**config.mk**
```make
export PLATFORM = ihp-sg13g2
export DESIGN_NAME = ps2_ascii_source
export DESIGN_NICKNAME = d
export VERILOG_FILES = /design/src/rtl/ps2_ascii_source.sv
export SDC_FILE = /design/constraint.sdc
export NUM_CORES = 1
export LEC_CHECK = 0
export ABC_AREA = 1
export ABC_CLOCK_PERIOD_IN_PS = 2250
export BUFFER_PORTS_ARGS = -buffer_cell sg13g2_buf_2
export CELL_PAD_IN_SITES_DETAIL_PLACEMENT = 0
export CELL_PAD_IN_SITES_GLOBAL_PLACEMENT = 1
export CORE_UTILIZATION = 48
export DETAILED_ROUTE_END_ITERATION = 7
export PLACE_DENSITY_LB_ADDON = 0.1
export SLEW_MARGIN = 20
export SYNTH_ARGS = -nofsm -noshare
export SYNTH_HDL_FRONTEND = slang
export SYNTH_SLANG_ARGS = --single-unit
export TNS_END_PERCENT = 100
```
**constraint.sdc**
```tcl
create_clock -name clk -period 2.25 [get_ports clk]
set_input_delay 0.1125 -clock clk [delete_from_list [all_inputs] [get_ports clk]]
set_output_delay 0.1125 -clock clk [all_outputs]
set_load 0.02 [all_outputs]
```
**src/rtl/ps2_ascii_source.sv**
```systemverilog
// PS/2 keyboard receiver: synchronises the raw lines, frames 11-bit words and
// decodes set-2 make/break sequences into a held-key ASCII interface.
module ps2_ascii_source #(
    parameter int TIMEOUT_CYCLES = 50000
) (
    input  logic       clk,
    input  logic       rst,
    input  logic       ps2_clk,
    input  logic       ps2_data,
    output logic [7:0] Ascii,
    output logic       clra,
    output logic       key_valid,
    output logic [7:0] scan_code,
    output logic       frame_err
);

    localparam int TW = $clog2(TIMEOUT_CYCLES + 1);

    typedef enum logic [1:0] {IDLE, DATA, PARITY, STOP} state_t;

    state_t          state;
    logic [2:0]      clk_q;
    logic [2:0]      data_q;
    logic [2:0]      bit_cnt;
    logic [7:0]      shift;
    logic            par_bit;
    logic [TW-1:0]   to_cnt;
    logic            byte_done;
    logic [7:0]      rx_byte;
    logic            fall;
    logic            din;

    logic            break_flag;
    logic            ext_flag;
    logic [7:0]      held_code;
    logic [8:0]      mapped;

    // Stage 0 is the first (metastable) flop; an edge is seen between stages 1 and 2.
    assign fall = clk_q[2] & ~clk_q[1];
    assign din  = data_q[2];

    always_ff @(posedge clk) begin
        if (rst) begin
            clk_q     <= 3'b111;
            data_q    <= 3'b111;
            state     <= IDLE;
            bit_cnt   <= 3'd0;
            shift     <= 8'h00;
            par_bit   <= 1'b0;
            to_cnt    <= '0;
            byte_done <= 1'b0;
            rx_byte   <= 8'h00;
            frame_err <= 1'b0;
        end else begin
            clk_q     <= {clk_q[1:0], ps2_clk};
            data_q    <= {data_q[1:0], ps2_data};
            byte_done <= 1'b0;
            frame_err <= 1'b0;
            if (fall) begin
                to_cnt <= '0;
                case (state)
                    IDLE: begin
                        if (!din) begin
                            state   <= DATA;
                            bit_cnt <= 3'd0;
                        end
                    end
                    DATA: begin
                        shift   <= {din, shift[7:1]};
                        bit_cnt <= bit_cnt + 3'd1;
                        if (bit_cnt == 3'd7) state <= PARITY;
                    end
                    PARITY: begin
                        par_bit <= din;
                        state   <= STOP;
                    end
                    STOP: begin
                        if (din && (^{shift, par_bit})) begin
                            byte_done <= 1'b1;
                            rx_byte   <= shift;
                        end else begin
                            frame_err <= 1'b1;
                        end
                        state <= IDLE;
                    end
                    default: state <= IDLE;
                endcase
            end else if (state != IDLE) begin
                if (to_cnt == TW'(TIMEOUT_CYCLES)) begin
                    frame_err <= 1'b1;
                    state     <= IDLE;
                    to_cnt    <= '0;
                end else begin
                    to_cnt <= to_cnt + 1'b1;
                end
            end else begin
                to_cnt <= '0;
            end
        end
    end

    // {hit, ascii} for set-2 make codes; letters, digits and a few control keys.
    function automatic logic [8:0] map_code(input logic [7:0] c);
        case (c)
            8'h1C: map_code = {1'b1, 8'h61};
            8'h32: map_code = {1'b1, 8'h62};
            8'h21: map_code = {1'b1, 8'h63};
            8'h23: map_code = {1'b1, 8'h64};
            8'h24: map_code = {1'b1, 8'h65};
            8'h2B: map_code = {1'b1, 8'h66};
            8'h34: map_code = {1'b1, 8'h67};
            8'h33: map_code = {1'b1, 8'h68};
            8'h43: map_code = {1'b1, 8'h69};
            8'h3B: map_code = {1'b1, 8'h6A};
            8'h42: map_code = {1'b1, 8'h6B};
            8'h4B: map_code = {1'b1, 8'h6C};
            8'h3A: map_code = {1'b1, 8'h6D};
            8'h31: map_code = {1'b1, 8'h6E};
            8'h44: map_code = {1'b1, 8'h6F};
            8'h4D: map_code = {1'b1, 8'h70};
            8'h15: map_code = {1'b1, 8'h71};
            8'h2D: map_code = {1'b1, 8'h72};
            8'h1B: map_code = {1'b1, 8'h73};
            8'h2C: map_code = {1'b1, 8'h74};
            8'h3C: map_code = {1'b1, 8'h75};
            8'h2A: map_code = {1'b1, 8'h76};
            8'h1D: map_code = {1'b1, 8'h77};
            8'h22: map_code = {1'b1, 8'h78};
            8'h35: map_code = {1'b1, 8'h79};
            8'h1A: map_code = {1'b1, 8'h7A};
            8'h45: map_code = {1'b1, 8'h30};
            8'h16: map_code = {1'b1, 8'h31};
            8'h1E: map_code = {1'b1, 8'h32};
            8'h26: map_code = {1'b1, 8'h33};
            8'h25: map_code = {1'b1, 8'h34};
            8'h2E: map_code = {1'b1, 8'h35};
            8'h36: map_code = {1'b1, 8'h36};
            8'h3D: map_code = {1'b1, 8'h37};
            8'h3E: map_code = {1'b1, 8'h38};
            8'h46: map_code = {1'b1, 8'h39};
            8'h5A: map_code = {1'b1, 8'h0D};
            8'h29: map_code = {1'b1, 8'h20};
            8'h66: map_code = {1'b1, 8'h08};
            8'h76: map_code = {1'b1, 8'h1B};
            default: map_code = 9'h000;
        endcase
    endfunction

    assign mapped = map_code(rx_byte);

    always_ff @(posedge clk) begin
        if (rst) begin
            Ascii      <= 8'h00;
            clra       <= 1'b1;
            key_valid  <= 1'b0;
            scan_code  <= 8'h00;
            break_flag <= 1'b0;
            ext_flag   <= 1'b0;
            held_code  <= 8'h00;
        end else begin
            key_valid <= 1'b0;
            if (byte_done) begin
                scan_code <= rx_byte;
                if (rx_byte == 8'hE0) begin
                    ext_flag <= 1'b1;
                end else if (rx_byte == 8'hF0) begin
                    break_flag <= 1'b1;
                end else if (ext_flag) begin
                    // Extended keys are not used by any consumer; swallow make and break.
                    ext_flag   <= 1'b0;
                    break_flag <= 1'b0;
                end else if (break_flag) begin
                    if (rx_byte == held_code) clra <= 1'b1;
                    break_flag <= 1'b0;
                end else if (mapped[8]) begin
                    Ascii     <= mapped[7:0];
                    held_code <= rx_byte;
                    clra      <= 1'b0;
                    key_valid <= 1'b1;
                end
            end
        end
    end

endmodule

```
=== Yosys cells after proc, flatten, opt, wreduce, memory -nomap -nowiden ===
Memory sizes are Yosys's and may differ from the RTL's. A register that Yosys moved wholly into a read port is not among the register bits.
Cells that the tools add are included.

* Add/subtract/negate cells: 2
* Equal/unequal tests: 13
* Mux-type cells: 24
* Bitwise operators: 10
* Reductions and logical operators: 20

{| class="wikitable"
|+ Operator list
! operator !! number
|-
| 16-bit by 1-bit adder with 16-bit output (second input constant) || 1
|-
| 16-bit == test (second input constant) || 1
|-
| 8-bit == test (second input constant) || 2
|-
| 7-bit two-way mux || 2
|-
| 1-bit two-way mux || 13
|-
| 6-bit AND reduction || 2
|-
| 2-bit two-way mux || 5
|-
| 2-bit nonzero test || 5
|-
| 9-bit two-way mux || 1
|-
| 1-bit inverter || 9
|-
| 9-bit XOR reduction || 1
|-
| 8-bit == test || 1
|-
| 2-bit one-hot mux with 4 select lines || 1
|-
| 2-bit AND reduction || 4
|-
| 3-bit != test (second input constant) || 2
|-
| 3-bit one-hot mux with 2 select lines || 1
|-
| 3-bit AND reduction || 2
|-
| 6-bit OR reduction || 1
|-
| 2-bit == test (second input constant) || 2
|-
| 2-bit != test (second input constant) || 2
|-
| 4-bit AND reduction || 1
|-
| 4-bit OR reduction || 1
|-
| 3-bit by 1-bit adder with 3-bit output (second input constant) || 1
|-
| 3-bit == test (second input constant) || 1
|-
| other kinds (7) || 7
|}

* Bits in registers: 74
* Memory bits (read-only): 1,024
* Input bits: 4
* Output and inout bits: 19
* Memories: 1

{| class="wikitable"
|+ Memory list
! name !! words !! width !! read ports !! clocked after memory_dff !! write ports !! line !! source
|-
| (name not given) || 128 || 8 || 1 || 1 || 0 || 104 || <nowiki>case (c)</nowiki>
|}

=== Longest topological paths before layout ===
Gate-level depths: netlist (run 1).

* Depth after elaboration: 5
* Mapped depth: 22
* Gate-level depth less buffers: 20

=== Least setup slack after synthesis (run 1) ===
Ideal clock, no wire load.

* Path kind: register to register
* From: register par_bit
* To: register with a tool-made name
* Setup time: 123 ps
* Arrival time: 1,539 ps
* Data required time: 2,127 ps
* Setup slack: 588 ps
* Cell stages (with the launch flop): 21
* Period minus slack after synthesis: 1,662 ps
* Cell sequence: dfrbpq_1 -> inv_8 -> nand2_2 -> nand2_1 -> nand2_2 -> nand2_1 -> nand2b_2 -> nand2_1 -> nand2b_1 -> nor2b_2 -> nand2_2 -> buf_8 -> nand2_1 -> nor2b_1 -> buf_8 -> buf_4 -> nor2_1 -> o21ai_1 -> nand2_1 -> and2_1 -> a21oi_1

{| class="wikitable"
|+ RTL lines
! element !! line !! source
|-
| start: declaration || 26 || <nowiki>logic par_bit;</nowiki>
|-
| start signal: assignment || 74 || <nowiki>par_bit <= din;</nowiki>
|}

==> results of run 1 <==
metrics by stage:
step                hold WS (ns)  cells    util  total power [mW]
finish                   0.04229    655  0.5670             2.933
global route             0.02746    655  0.5670             3.041
CTS                      0.02429    655  0.5668             2.967
detailed placement        0.2609    621  0.5348             2.000
global placement          0.2556    621  0.5348             2.000
floorplan                 0.2093    596       -             1.992
synthesized netlist by cell type, types with 5 or more instances:
| library cell | number | area share |
|---|---|---|
| nor2b_2 | 5 | 0.0082 |
| nor2_1 | 53 | 0.050 |
| nand3_1 | 28 | 0.033 |
| nand2_2 | 22 | 0.031 |
| nand3b_1 | 5 | 0.0082 |
| inv_1 | 55 | 0.039 |
| buf_1 | 15 | 0.014 |
| a22oi_1 | 6 | 0.0084 |
| nor2b_1 | 6 | 0.0070 |
| xnor2_1 | 5 | 0.0094 |
| dfrbpq_1 | 81 | 0.51 |
| nor2_2 | 8 | 0.011 |
| buf_4 | 5 | 0.0094 |
| nand2_1 | 64 | 0.060 |
| nor3_1 | 20 | 0.023 |
| o21ai_1 | 45 | 0.053 |
| nand2b_1 | 8 | 0.0094 |
| a21oi_1 | 61 | 0.071 |
timing repair:
item / CTS / global route
setup endpoints to repair: 0 / 1
gates resized for setup: 0 / 1
endpoints found under the hold margin: 2 / 0
hold buffers: 2 / 0
worst paths after layout:
check,start,endpoint,slack (ns),depth (start not counted)
max,par_bit$_SDFFE_PP0P_,flip-flop,0.24,19
min,rst,held_code[5]$_SDFFE_PP0P_,0.04,4
max reg2reg,par_bit$_SDFFE_PP0P_,flip-flop,0.24,19
min reg2reg,clk_q[0]$_SDFF_PP1_,clk_q[1]$_SDFF_PP1_,0.27,1
metal layers:
metal,vias to the layer above,wire [um],track usage
Metal5,-,0,0
Metal4,0,367,0.001553
Metal3,52,5322,0.1055
Metal2,1513,6630,0.1791
Metal1,1925,-,-
report_power, final:
group | switching [mW] | internal [mW]
Sequential | 0.000960 | 1.94
Combinational | 0.0347 | 0.0109
Clock | 0.393 | 0.556
kinds of logic (layout without fill, tap and decap cells):
logic type,count (synthesis),after routing,synth area share
DFF,81,81,0.5121
buffers and inverters,85,144,0.08359
and+or+nand+nor,228,228,0.2550
AOI/OAI and AO/OA,114,114,0.1362
xor gates and xnor gates,6,6,0.01124
other,2,82,0.001873
registers in the layout (all words and copies together), names as in the netlist, named ones only:
name,flops
shift,8
break_flag,1
ext_flag,1
rx_byte,8
held_code,8
par_bit,1
data_q,3
state,2
Ascii,7
frame_err,1
key_valid,1
to_cnt,16
clk_q,3
clra,1
scan_code,8
bit_cnt,3
byte_done,1
critical path, cell delays in order, from the launching register on:
cell,delay [ns]
dfrbpq_1,0.25
inv_8,0.04
nand2_2,0.04
nand2_1,0.06
nand2_2,0.04
nand2_1,0.06
nand2b_2,0.04
nand2_1,0.05
nand2b_1,0.04
nor2b_2,0.14
nand2_2,0.16
nand2_2,0.07
nor2b_2,0.20
nand2_2,0.16
nor2_2,0.10
nand2_2,0.07
o21ai_1,0.18
inv_1,0.06
nand3_1,0.04
nor2b_1,0.09
final cells by class:
| cell class | instances | area, um^2 | area share |
|---|---|---|---|
| clock buffer | 17 | 391.9 | 0.04372 |
| sequential | 81 | 3968 | 0.4427 |
| clock inverter | 15 | 81.65 | 0.009109 |
| timing repair buffer | 51 | 431.8 | 0.04818 |
| multi-input combinational | 348 | 3123 | 0.3484 |
| inverter | 61 | 372.0 | 0.04150 |
| tie | 82 | 595.1 | 0.06640 |
==> results.py, run 1 <==
metrics = {
    "drt": {
        "wl_mm": 12.32,
        "via_count": 3490,
        "wl_per_cell_um": 18.81,
        "drt-initial-drc-count": 230,
        "postRouteAntennaNets": 0,
        "drt-pass1-iter-count": 4,
        "vias_per_cell": 5.328,
        "drc": 0,
    },
    "floorplan": {
        "die_w_um": 162.1,
        "start_util": 0.4902,
        "tapCellCount": 0,
        "die_h_um": 162.1,
        "dieArea_um2": 26260,
        "ioPinCount": 23,
        "core-area_um2": 15810,
        "rows": 33,
    },
    "setup_path": {
        "cp-start-kind": "flip-flop",
        "end_kind": "flip-flop",
        "path_class": "flip-flop to flip-flop",
        "cp.required_ns": 2.46,
        "path_max_fanout": 8,
        "worstPathArrival_ns": 2.23,
    },
    "sta": {
        "fin_crit_ns": 2.013,
        "fmax_ghz": 0.4968,
        "slew_violations": 0,
        "drv_fanout": 1,
        "skew_ns": 0.002742,
        "setup_viol": 0,
        "hold_viol": 0,
        "tns_ns": 0,
        "rsz0062_at_grt": "false",
        "finalCritPeriodShare": 0.8946,
        "tightest_slew_ns": 0.2699,
        "worst_slack_ns": 0.2372,
        "relSlewSlack": 0.8924,
    },
    "outcome": {
        "status": "finished, violations left",
        "violations": "fanout limit",
    },
    "power": {
        "p_leak_nw": 463.3,
        "peakVddDrop_mv": 6.603,
        "power_density_nw_per_um2": 327.2,
    },
    "yosys": {
        "synth_area_um2": 7749,
        "synth_warnings": 1,
        "netlist-cell-type-count": 34,
        "synth_ff_type": "dfrbpq_1",
        "syn_area_per_cell_um2": 15.02,
        "syn_inst": 516,
        "synth-seq-cells": 81,
        "yosysSeqAreaShare": 0.5121,
    },
    "clocking": {
        "htreeDepth": 4,
        "cts_sinks": 81,
        "cts_buffers": 17,
        "worstSkewPairLatency_ns": 0.33,
        "cts_buffer_depth": 2,
        "clk_pin_slew_worst_paths_ns": 0.04,
        "cts_root_buf": "buf_4",
        "cts_tree": "done",
        "cts_setup_buffers": 0,
    },
    "global_route": {
        "grt_pass1_wl_mm": 21.18,
        "antenna_found_initial": 0,
        "grt_max_degree": 17,
        "grt_overflow": 0,
        "grt_usage": 0.06940,
        "grt_pass1_vias": 3596,
    },
    "cells_and_area": {
        "fill_cells": 898,
        "antenna_cells": 0,
        "design_area_um2": 8963,
        "nets": 646,
        "area_growth_pct": 15.66,
        "layout_common_cells": "81 x dfrbpq_1, 81 x tiehi, 70 x inv_1, 64 x nand2_1, 61 x a21oi_1",
        "drive_gt1_frac": 0.1313,
    },
    "hold_path": {
        "hold_class": "primary input to flip-flop",
    },
    "placed_design": {
        "place_area_um2": 8453,
        "gp_congestion": 0.4921,
        "pre_cts_slack_ns": 0.2582,
        "hpwlAfterDp_mm": 9.506,
        "port_buffers": 21,
    },
    "job": {
        "maxCapViolCount": 0,
    },
}
No activity file was read; power rests on OpenSTA's default activity.
==> inputs of run 2 (changes only) <==
- GPL_TIMING_DRIVEN: default -> 0
==> run 2 against run 1 <==
Against the previous run:
- the flow still finishes with violations (fanout limit)
- via count grew 3.1%
- cell count rose by 2.6%
- register-to-register slack worse by 0.04 ns
- combinational power up 11%
- clock power is 2% higher
- fmax fell by 1.9%
- non-clock buffer count rose by 17
- worst setup slack got worse by 0.040 ns
- cell area increased by 2.7%
- global-route usage grew 0.60 points
- critical path type unchanged
- largest power group unchanged
==> results.py, run 2 (synthesized netlist as in run 1, its figures left out) <==
metrics = {
    "cells_and_area": {
        "instances_no_fill": 672,
        "regArea_um2": 3974,
        "multi_input_area_um2": 3119,
        "top_register": "to_cnt",
        "drive_gt1_frac": 0.1429,
        "final_common_cell": "tiehi",
        "largest_reg_flops": 16,
        "antenna_cells": 0,
        "area_growth_pct": 18.75,
        "layout_common_cells": "81 x tiehi, 78 x dfrbpq_1, 70 x inv_1, 64 x nand2_1, 61 x a21oi_1",
        "nets": 663,
        "fill_cells": 910,
    },
    "power": {
        "p_leak_nw": 450.4,
        "peakVddDrop_mv": 5.823,
        "power_density_nw_per_um2": 321.1,
    },
    "global_route": {
        "grt_max_degree": 17,
        "grt_overflow": 0,
        "grt_usage": 0.07536,
        "grt_pass1_wl_mm": 22.67,
        "grt_pass1_vias": 3646,
        "antenna_found_initial": 0,
    },
    "clocking": {
        "htreeDepth": 4,
        "worstSkewPairLatency_ns": 0.34,
        "cts_buffers": 17,
        "cts_buffer_depth": 2,
        "cts_sinks": 81,
        "clk_pin_slew_worst_paths_ns": 0.04,
        "cts_tree": "done",
        "cts_root_buf": "buf_4",
    },
    "sta": {
        "skew_ns": 0.007057,
        "rsz0062_at_grt": "false",
        "fmax_ghz": 0.4872,
        "setup_viol": 0,
        "tightest_slew_ns": 0.2631,
        "drv_fanout": 1,
        "slew_violations": 0,
        "hold_viol": 0,
        "worst_slack_ns": 0.1973,
        "relSlewSlack": 0.8951,
        "tns_ns": 0,
        "fin_crit_ns": 2.053,
        "finalCritPeriodShare": 0.9123,
    },
    "setup_path": {
        "cp.required_ns": 2.45,
        "path_max_fanout": 8,
        "worst_r2r_startpoint": "shift[7]$_SDFFE_PP0P_",
        "reg2reg_slack_ns": 0.20,
        "cp-start-kind": "flip-flop",
        "r2r_cells": 21,
        "end_kind": "flip-flop",
        "path_class": "flip-flop to flip-flop",
        "cpMostUsedCell": "nand2_1",
        "crit_slowest_cell": "dfrbpq_2",
        "critPathLaunch": "shift[7]$_SDFFE_PP0P_",
        "path_cells": "inv_4, nand2_2, nand2_1, nand2_2, nand2_1, nand2b_2, nand2_1, nand2b_1, nor2b_2, nand2_2, buf_8, buf_2, nand2_1, nor2b_1, buf_8, buf_4, buf_2, nand3_1, nand3_1, nand2_1, a21oi_1",
        "worstPathArrival_ns": 2.26,
        "cpPeakStageDelay_ns": 0.22,
    },
    "outcome": {
        "violations": "fanout limit",
        "status": "finished, violations left",
    },
    "hold_path": {
        "hold_class": "flip-flop to flip-flop",
        "hp-start": "data_q[0]$_SDFF_PP1_",
        "holdPathEnd": "data_q[1]$_SDFF_PP1_",
        "hold_depth": 1,
    },
    "floorplan": {
        "tapCellCount": 0,
        "ioPinCount": 23,
        "rows": 33,
        "dieArea_um2": 26260,
        "core-area_um2": 15810,
        "start_util": 0.4902,
        "die_h_um": 162.1,
        "die_w_um": 162.1,
    },
    "drt": {
        "vias_per_cell": 5.353,
        "wl_per_cell_um": 20.23,
        "postRouteAntennaNets": 0,
        "wl_mm": 13.60,
        "drt-pass1-iter-count": 4,
        "via_count": 3597,
        "drc": 0,
        "drt-initial-drc-count": 161,
    },
    "placed_design": {
        "port_buffers": 20,
        "dp.cells": 634,
        "pre_cts_slack_ns": 0.04495,
        "gp_congestion": 0.4504,
        "hpwlAfterDp_mm": 10.70,
    },
    "job": {
        "maxCapViolCount": 0,
    },
}
==> run 2: cell types whose count changed in the layout (fill, tap and decap cells not counted), sizes merged <==
cell and change:
buf +16, dlygate4sd3 +1
==> run 2: layer usage <==
layer   vias up  routed length [um]  GRT usage
Metal1     1962                   -          -
Metal4        0                 309          0
Metal5        -                   0          0
Metal3       63                5678     0.1108
Metal2     1572                7607     0.2010
==> run 2: per-stage QoR <==
step                      area, um^2  power (mW)  utilization  hold slack, ns
final                           9203       2.955       0.5822          0.2678
after global routing            9203       3.054       0.5822          0.2713
after detailed placement        8642       2.005       0.5467          0.2619
after floorplan                 8330       1.992            -          0.2093
after CTS                       9165       2.977       0.5798          0.2723
after global placement          8511       2.001       0.5385          0.2562
==> run 2: how the worst max path moves through the flow <==
stage	slack, ns	endpoint	depth (start not counted)
floorplan	0.59	flip-flop	20
global placement	0.37	flip-flop	20
detailed placement	0.04	flip-flop	21
CTS	0.02	flip-flop	21
global route	0.007	flip-flop	22
finish	0.20	flip-flop	21
==> run 2: repair_timing <==
action                     CTS  global route
hold endpoints to repair     3             0
setup endpoints to repair    0             8
setup buffers                0             3
gates resized for setup      0             7
hold buffers                 3             0
==> run 2: critical path, delay by kind of cell (launching register included) <==
kind | cells | cell delay (ns)
compound gates | 1 | 0.09
buf+inv | 6 | 0.60
flops | 1 | 0.22
simple gates | 14 | 1.02
==> run 2: report_power, final <==
group	total [mW]	switching, mW	internal [mW]
clock	0.966	0.409	0.556
sequential	1.94	0.000930	1.94
combinational	0.0509	0.0378	0.0130
total	2.95	0.448	2.51
==> run 2: cell type report <==
class / instances / area share
sequential: 81 / 0.4318
multi-input combinational: 348 / 0.3389
tie: 82 / 0.06467
timing repair buffer: 44 / 0.04278
clock buffer: 17 / 0.04259
inverter: 61 / 0.04042
buffer: 24 / 0.02997
clock inverter: 15 / 0.008872
==> inputs of run 3 (changes only) <==
- ABC_AREA: 1 -> 0
- CORE_UTILIZATION: 48 -> 49
==> run 3 against run 2 <==
Against the previous run:
- the flow still finishes with violations (fanout limit)
- synthesized cell count is 25% higher
- clock power increased by 1%
- clock-buffer cell count is the same
- core utilization is 2.0 points higher
- non-clock buffer count grew 55
- area after synthesis up 19%
- first-iteration DRC count rose to 2.7 times the previous value
- wire length up 51%
- cell count is 23% higher
- combinational power is 4.1% higher
- register-to-register slack got worse by 0.14 ns
- largest power group unchanged
==> results.py, run 3 <==
metrics = {
    "sta": {
        "relSlewSlack": 0.9027,
        "skew_ns": 0.01099,
        "setup_viol": 0,
        "slew_violations": 0,
        "tightest_slew_ns": 0.2439,
        "whs_ns": 0.2799,
        "fin_crit_ns": 2.193,
        "finalCritPeriodShare": 0.9747,
        "hold_viol": 0,
        "fmax_ghz": 0.4560,
        "tns_ns": 0,
        "drv_fanout": 1,
    },
    "power": {
        "p_seq_frac": 0.653,
        "peakVddDrop_mv": 9.225,
        "p_sw_uw": 463.3,
        "clock_power_share": 0.329,
        "p_int_mw": 2.504,
        "power_frac_comb": 0.018,
        "power_density_nw_per_um2": 272.4,
        "total_power_mw": 2.968,
        "p_leak_nw": 489.2,
        "switching_share": 0.1561,
    },
    "cells_and_area": {
        "antenna_cells": 0,
        "area_growth_pct": 17.93,
        "utilization": 0.6019,
        "design_area_um2": 10890,
        "layout_common_cells": "106 x nand2_1, 81 x dfrbpq_1, 81 x tiehi, 80 x nor2_1, 73 x buf_1",
        "final_common_cell": "nand2_1",
        "nets": 815,
        "top_register": "to_cnt",
        "drive_gt1_frac": 0.09587,
        "largest_reg_flops": 16,
    },
    "setup_path": {
        "cpPeakStageDelay_ns": 0.20,
        "path_max_fanout": 8,
        "cp-start-kind": "flip-flop",
        "cp.required_ns": 2.42,
        "worstPathArrival_ns": 2.37,
        "end_kind": "flip-flop",
        "crit_slowest_cell": "mux2_1",
        "path_cells": "buf_8, buf_2, nor2b_2, nor2_2, xnor2_1, mux2_1, buf_8, buf_4, buf_2, buf_2, buf_2, buf_4, nor3_1, nor2_1, nor3_1, nor3_1, a221oi_1",
        "cpMostUsedCell": "buf_2",
        "path_class": "flip-flop to flip-flop",
        "crit_family": "buffers and inverters",
        "path_buf_inv": 8,
    },
    "drt": {
        "wl_mm": 20.58,
        "drc": 0,
        "drt-pass1-iter-count": 5,
        "wl_per_cell_um": 24.98,
        "via_count": 5097,
        "postRouteAntennaNets": 0,
        "vias_per_cell": 6.186,
        "drt-initial-drc-count": 441,
    },
    "outcome": {
        "status": "finished, violations left",
        "violations": "fanout limit",
    },
    "placed_design": {
        "gp_congestion": 0.5253,
        "port_buffers": 21,
        "hpwlAfterDp_mm": 16.07,
        "place_area_um2": 10300,
    },
    "global_route": {
        "grt.busiest_layer": "Metal2",
        "grt_pass1_wl_mm": 31.97,
        "grt_util_metal3": 0.1481,
        "metal2_usage": 0.2410,
        "grt_pass1_vias": 4910,
        "grt_overflow": 0,
        "antenna_found_initial": 0,
        "grt.metal4_usage": 0.005215,
        "grt_usage": 0.09596,
        "grt_max_degree": 17,
    },
    "yosys": {
        "synth_area_um2": 9237,
        "netlist-cell-type-count": 37,
        "syn_inst": 644,
        "ys_top_cells_by_count": "106 x nand2_1, 81 x dfrbpq_1, 80 x nor2_1, 69 x a21oi_1, 39 x buf_1",
        "syn_area_per_cell_um2": 14.34,
        "synth-seq-cells": 81,
        "synth.top_cell.area_share": 0.4296,
        "synth_ff_type": "dfrbpq_1",
        "yosys.area.top_type": "dfrbpq_1",
        "yosysSeqAreaShare": 0.4296,
        "synth_warnings": 1,
        "synth.most_common_cell": "nand2_1",
        "synth.area.top_cells": "dfrbpq_1 43%, nand2_1 8.3%, a21oi_1 6.8%",
    },
    "floorplan": {
        "dieArea_um2": 29690,
        "start_util": 0.5104,
        "rows": 35,
        "tapCellCount": 0,
        "die_w_um": 172.3,
        "core-area_um2": 18100,
        "ioPinCount": 23,
        "die_h_um": 172.3,
    },
    "clocking": {
        "cts_sinks": 81,
        "worstSkewPairLatency_ns": 0.34,
        "cts_root_buf": "buf_4",
        "cts_tree": "done",
        "clk_pin_slew_worst_paths_ns": 0.04,
        "cts_buffers": 17,
        "cts_buffer_depth": 2,
        "htreeDepth": 4,
    },
    "job": {
        "maxCapViolCount": 0,
    },
    "hold_path": {
        "hold_class": "flip-flop to flip-flop",
    },
}
run 3: cell types whose count changed after synthesis, sizes merged, moves of 13 or more:
cell / delta
mux2: +20
nand2: +21
xnor2: +20
buf: +31
inv: -42
o21ai: -20
nor4: +13
or2: +13
nor2: +21
run 3: logic make-up (layout without fill, tap and decap cells):
logic type	count (synthesis)	in the layout	share of synthesized area
simple gates	317	317	0.2874
mux	20	20	0.03929
buf+inv	74	174	0.06639
other cells	2	82	0.001571
compound gates	117	117	0.1239
xor+xnor	33	33	0.05186
flops	81	81	0.4296
run 3: final timing paths:
check,slack (ns),endpoint,startpoint,cells after the start
worst max-delay path,0.06,flip-flop,shift[2]$_SDFFE_PP0P_,17
worst min-delay path,0.28,Ascii[1]$_SDFFE_PP0P_,flip-flop,2
worst max register to register,0.06,flip-flop,shift[2]$_SDFFE_PP0P_,17
worst min register to register,0.28,Ascii[1]$_SDFFE_PP0P_,flip-flop,2
run 3: power groups by stage:
stage	logic [mW]	registers, mW	clock network, mW
6_report	0.0530	1.94	0.977
5_1_grt	0.0605	1.94	1.07
4_1_cts	0.0502	1.94	1.01
3_5_place_dp	0.0480	1.96	0
3_3_place_gp	0.0433	1.96	0
2_1_floorplan	0.0316	1.96	0
run 3: layer usage:
metal   wire (um)  vias up
Metal3       8726      305
Metal1          -     2491
Metal4       1733       26
Metal5        159        -
Metal2       9961     2275
run 3: final cells by class:
type | instances | area, um^2
multi-input combinational | 487 | 4663
clock inverter | 15 | 81.65
fill | 1030 | 7205
timing repair buffer | 68 | 580.6
sequential | 81 | 3968
inverter | 19 | 110.7
buffer | 55 | 502.6
clock buffer | 17 | 391.9
tie | 82 | 595.1
run 3: tightest hold or removal path: cells and delay by family, from the launching register on:
family,cells,cell delay [ns]
flip-flops,1,0.17
AO/OA/AOI/OAI,1,0.05
AND/OR/NAND/NOR,1,0.03
run 3: what timing repair did:
item | CTS | global route
pin swaps | 1 | 4
setup endpoints to repair | 12 | 7
endpoints found under the hold margin | 2 | 0
hold buffers | 2 | 0
setup buffers | 3 | 2
gates resized for setup | 7 | 9
run 3: through the flow:
| step | std cells | setup slack, ns |
|---|---|---|
| finish | 824 | 0.05685 |
| floorplan | 724 | 0.5593 |
| CTS | 822 | 0.04166 |
| global placement | 745 | 0.2817 |
| detailed placement | 785 | -0.3394 |
| global route | 824 | -0.02294 |
